**config.mk**
```make
export PLATFORM = asap7
export DESIGN_NAME = decoder_seq_onehot
export DESIGN_NICKNAME = d
export VERILOG_FILES = /design/src/rtl/decoder_pkg.sv /design/src/rtl/decoder_seq_onehot_decode.sv /design/src/rtl/decoder_seq_onehot.sv
export SDC_FILE = /design/constraint.sdc
export NUM_CORES = 1
export LEC_CHECK = 0
export ABC_AREA = 1
export BUFFER_PORTS_ARGS = -buffer_cell BUFx3_ASAP7_75t_R
export CAP_MARGIN = 30
export CORE_MARGIN = 1
export CORE_UTILIZATION = 41
export CORNER = BC
export CTS_CLUSTER_SIZE = 16
export DETAILED_ROUTE_END_ITERATION = 16
export SYNTH_ARGS = -nofsm -noshare
export SYNTH_HDL_FRONTEND = slang
export SYNTH_SLANG_ARGS = --single-unit
```
**constraint.sdc**
```tcl
# times in ps, capacitances in fF
create_clock -name clk -period 460 [get_ports clk]
set_input_delay 92 -clock clk [delete_from_list [all_inputs] [get_ports clk]]
set_output_delay 92 -clock clk [all_outputs]
set_load 2 [all_outputs]
```
**src/rtl/decoder_pkg.sv**
```systemverilog
// decoder_pkg: shared definitions for decoder_seq_onehot.
//   MODE_*  : encodings of the 2-bit mode input
//   state_t : controller states IDLE / DECODE / RUN
package decoder_pkg;

  localparam logic [1:0] MODE_OFF    = 2'b00;
  localparam logic [1:0] MODE_DECODE = 2'b01;
  localparam logic [1:0] MODE_SEQ    = 2'b10;
  localparam logic [1:0] MODE_RSVD   = 2'b11;

  typedef enum logic [1:0] {
    IDLE   = 2'd0,
    DECODE = 2'd1,
    RUN    = 2'd2
  } state_t;

endpackage

```
**src/rtl/decoder_seq_onehot_decode.sv**
```systemverilog
// onehot_decode: combinational binary index -> one-hot vector.
//   i_idx    [SEL_WIDTH]      binary index
//   o_onehot [2**SEL_WIDTH]   one-hot result, bit i_idx set
module onehot_decode #(
  parameter int SEL_WIDTH = 4
) (
  input  logic [SEL_WIDTH-1:0]      i_idx,
  output logic [(2**SEL_WIDTH)-1:0] o_onehot
);

  localparam int OUT_WIDTH = 2 ** SEL_WIDTH;

  assign o_onehot = OUT_WIDTH'(1) << i_idx;

endmodule

```
**src/rtl/decoder_seq_onehot.sv**
```systemverilog
// decoder_seq_onehot: registered one-hot decoder with a T-state sequencer mode.
//   clk, rst_n   clock, async active-low reset
//   enable_bit   0 forces all outputs to zero
//   mode         00 off, 01 decode, 10 sequence, 11 treated as off
//   select_bits  decode index, or load target in sequence mode
//   load/step/clear  sequence controls (clear > load > step)
//   out          registered one-hot (or zero), index its binary position
//   valid        out holds a one-hot value
//   wrap         one-cycle pulse after a step from LAST_INDEX back to 0
//
// state  | meaning
// IDLE   | disabled or mode off/reserved; all outputs zero
// DECODE | out follows 1 << select_bits, one cycle late
// RUN    | sequencer walking T0..T(LAST_INDEX)
module decoder_seq_onehot
  import decoder_pkg::*;
#(
  parameter int SEL_WIDTH  = 4,
  parameter int LAST_INDEX = 15
) (
  input  logic                      clk,
  input  logic                      rst_n,
  input  logic                      enable_bit,
  input  logic [1:0]                mode,
  input  logic [SEL_WIDTH-1:0]      select_bits,
  input  logic                      load,
  input  logic                      step,
  input  logic                      clear,
  output logic [(2**SEL_WIDTH)-1:0] out,
  output logic [SEL_WIDTH-1:0]      index,
  output logic                      valid,
  output logic                      wrap
);

  localparam int OUT_WIDTH = 2 ** SEL_WIDTH;
  localparam logic [SEL_WIDTH-1:0] LAST_IDX = SEL_WIDTH'(LAST_INDEX);

  state_t                 r_state, w_state_nxt;
  logic [SEL_WIDTH-1:0]   r_index, w_index_nxt;
  logic [OUT_WIDTH-1:0]   r_out, w_out_nxt;
  logic                   r_valid, w_valid_nxt;
  logic                   r_wrap, w_wrap_nxt;
  logic [OUT_WIDTH-1:0]   w_onehot;

  onehot_decode #(.SEL_WIDTH(SEL_WIDTH)) u_onehot_decode (
    .i_idx    (w_index_nxt),
    .o_onehot (w_onehot)
  );

  always_comb begin
    w_state_nxt = IDLE;
    w_index_nxt = '0;
    w_valid_nxt = 1'b0;
    w_wrap_nxt  = 1'b0;

    if (!enable_bit || mode == MODE_OFF || mode == MODE_RSVD) begin
      w_state_nxt = IDLE;
    end else if (mode == MODE_DECODE) begin
      w_state_nxt = DECODE;
      w_index_nxt = select_bits;
      w_valid_nxt = 1'b1;
    end else if (r_state != RUN) begin
      // Entry always starts at T0; sequencer controls on this cycle are ignored.
      w_state_nxt = RUN;
      w_valid_nxt = 1'b1;
    end else begin
      w_state_nxt = RUN;
      w_valid_nxt = 1'b1;
      w_index_nxt = r_index;
      if (clear) begin
        w_index_nxt = '0;
      end else if (load) begin
        w_index_nxt = (select_bits <= LAST_IDX) ? select_bits : '0;
      end else if (step) begin
        if (r_index == LAST_IDX) begin
          w_index_nxt = '0;
          w_wrap_nxt  = 1'b1;
        end else begin
          w_index_nxt = r_index + SEL_WIDTH'(1);
        end
      end
    end

    w_out_nxt = w_valid_nxt ? w_onehot : '0;
  end

  always_ff @(posedge clk or negedge rst_n) begin
    if (!rst_n) begin
      r_state <= IDLE;
      r_index <= '0;
      r_out   <= '0;
      r_valid <= 1'b0;
      r_wrap  <= 1'b0;
    end else begin
      r_state <= w_state_nxt;
      r_index <= w_index_nxt;
      r_out   <= w_out_nxt;
      r_valid <= w_valid_nxt;
      r_wrap  <= w_wrap_nxt;
    end
  end

  assign out   = r_out;
  assign index = r_index;
  assign valid = r_valid;
  assign wrap  = r_wrap;

endmodule
```
==> results.txt <==
NumNets Final = 211
# rows = 25
P_leak = 11.25 nW
period utilisation layout = 50.27%
vias in the first global route = 1258
CTS tree = built
Placer Congestion = 0.4979
Startpoint Class = register
I/O pins = 34
share of cells above drive strength 1 = 25.76%
Pre-antenna DRT Iters = 2
Hold Vio Cnt, Final = 0
Max VDD drop = 0.001046 V
clock root buffer master = BUFx2
Final min period = 231.2 ps
Hold WC Path Type = in2async
Yosys warnings = 1
die area = 79.44 um^2
placed cell areas = 24.57 um^2
Initial Util = 42.33%
CORE AREA = 46.29 um^2
# setup viols final = 0
Routed Antenna Nets = 0
htree depth = 1
Syn Std Cell Area = 19.60 um^2
GR Util M4 = 2.099%
Final TNS setup = 0 ps
count of cell types in the netlist = 22
area grow syn2layout = 26.86%
Chip Height = 8.913 um
RSZ-0062 raised after global routing = no
worst skew pair latency = 36 ps
Vias = 1216
Slew @ Worst Pin = 80.60 ps
CTS Buf Count = 3
WL final = 313 um
post-layout util = 53.70%
grt peak-use layer = M2
reg2reg start = index[0]
M3 usage = 10.51%
Cell Pwr Density = 4248 nW/um^2
M2 Usage GRT = 11.62%
setup bufs post-CTS = 0
IO buf count = 33
Setup WS post-layout = 228.8 ps
Setup CP Type = reg2out
vias per cell = 4.903
Slew Limit Fails = 0
first-pass GRT wire length = 546 um
Post-Syn Instances = 141
arrival time worst endpoint = 139 ps
Resized cells post-CTS = 0
DRC errors left = 0
cts hold-fix bufs = 0
MaxCap Viol Count = 0
design area = 24.86 um^2
worst slack, placed = 192.7 ps
GRT overflow = 0
CP startpoint = index[2]
WL/cell = 1.262 um
worst reg2reg path depth = 6
filler cell count = 266
Ant. Diodes = 0
FF+latch area = 9.098 um^2
register area share after synthesis = 46.43%
Total Power = 0.1056 mW
largest net degree at the start of global routing = 25
number of synthesized register bits = 24
total track usage = 5.423%
Slew headroom = 74.81%
Crit. End Element = output port
Die Span X = 8.913 um
number of clock sinks = 24
status = finished, final reports clean
CTS clk-pin slew, worst paths = 30 ps
ys flop type = DFFASRHQNx1
ys async rst share = 100.0%
Crit Path Max Fanout = 4
CTS max path bufs = 2
Detail Placement HPWL = 264.5 um
top achievable clock speed = 4.325 GHz
Avg Cell Area, Syn = 0.1390 um^2
Worst EP required = 368 ps
starting DRC count in detailed routing = 22
area occupied by multi-input gates = 8.500 um^2
clk_skew = 2.932 ps
-- worst max-delay path: stages, from the launching register on --
cell	delay, ps
DFFASRHQNx1	57
INVx1	26
BUFx3	20
-- synthesized netlist by cell type (2+ instances only) --
library cell / count / area, um^2
AND2x2: 3 / 0.2624
AOI21x1: 10 / 1.166
BUFx6f: 2 / 0.2916
DFFASRHQNx1: 24 / 9.098
INVx1: 30 / 1.312
INVx5: 2 / 0.2041
NAND2x1: 18 / 1.575
NAND3x1: 3 / 0.4811
NOR2x1: 25 / 2.187
NOR2x2: 2 / 0.2916
NOR3x1: 3 / 0.4811
OAI21x1: 8 / 0.9331
OR2x2: 2 / 0.1750
-- sequential cells by signal (all words and copies together), names as in the netlist --
signal and flops:
index 4, out 16, r_state 2, valid 1, wrap 1
-- layout by cell type (no fill, tap or decap) --
| master | count |
|---|---|
| INVx3 | 1 |
| BUFx2 | 3 |
| AOI21x1 | 10 |
| XNOR2x2 | 1 |
| NAND3x1 | 3 |
| INVx1 | 30 |
| NOR2x1 | 25 |
| NAND2x1 | 18 |
| XOR2x2 | 1 |
| DFFASRHQNx1 | 24 |
| AND3x1 | 1 |
| NOR2x2 | 2 |
| TIEHIx1 | 24 |
| NAND3x2 | 1 |
| OR2x2 | 2 |
| NOR3x1 | 3 |
| BUFx3 | 33 |
| AND4x1 | 1 |
| AND2x2 | 3 |
| INVx5 | 2 |
| INVx2 | 1 |
| NAND2x2 | 1 |
| OAI21x1 | 8 |
-- per-layer routing --
metal  wire (um)  vias to the layer above  part of all wire (%)
M7             0                        -                     0
M6             0                        0                     0
M3           147                       57                    47
M1             -                      502                     -
M4            27                       25                   8.6
M5            17                        0                   5.4
M2           120                      632                    38
-- power by group --
group / total, mW / switching (mW) / internal [mW]
clock: 0.0347 / 0.0245 / 0.0102
sequential: 0.0472 / 0.00114 / 0.0461
combinational: 0.0237 / 0.0154 / 0.00826
-- kinds of logic (layout without fill, tap and decap cells) --
logic type,Yosys count,in the layout,share of synthesized area [%]
other,1,24,0.2232
AND/OR/NAND/NOR,60,60,31.03
buffers and inverters,36,70,9.970
AO/OA/AOI/OAI,18,18,10.71
XOR/XNOR,2,2,1.637
flip-flops,24,24,46.43
-- cell type report --
class	instances	area share, %
tap	50	5.865
timing repair buffer	33	11.61
sequential	24	36.60
inverter	33	6.334
clock buffer	3	0.8798
tie	24	4.223
clock inverter	1	0.2933
multi-input combinational	80	34.19
-- final timing paths --
| check | to | slack (ps) |
|---|---|---|
| setup / recovery | index[2] | 229 |
| hold / removal | out[15] | 54 |
| setup reg to reg | out[6] | 232 |
| hold reg to reg | wrap | 65 |
| max in group asynchronous | index[2] | 389 |
| min in group clk | wrap | 65 |
-- per-stage QoR --
step | hold slack [ps] | cells
final | 53.74 | 248
after global routing | 52.70 | 248
after CTS | 54.35 | 248
after detailed placement | 64.08 | 244
after global placement | 63.81 | 244
after floorplan | 58.95 | 164
Note: power is estimated with default switching activity, not from simulation.
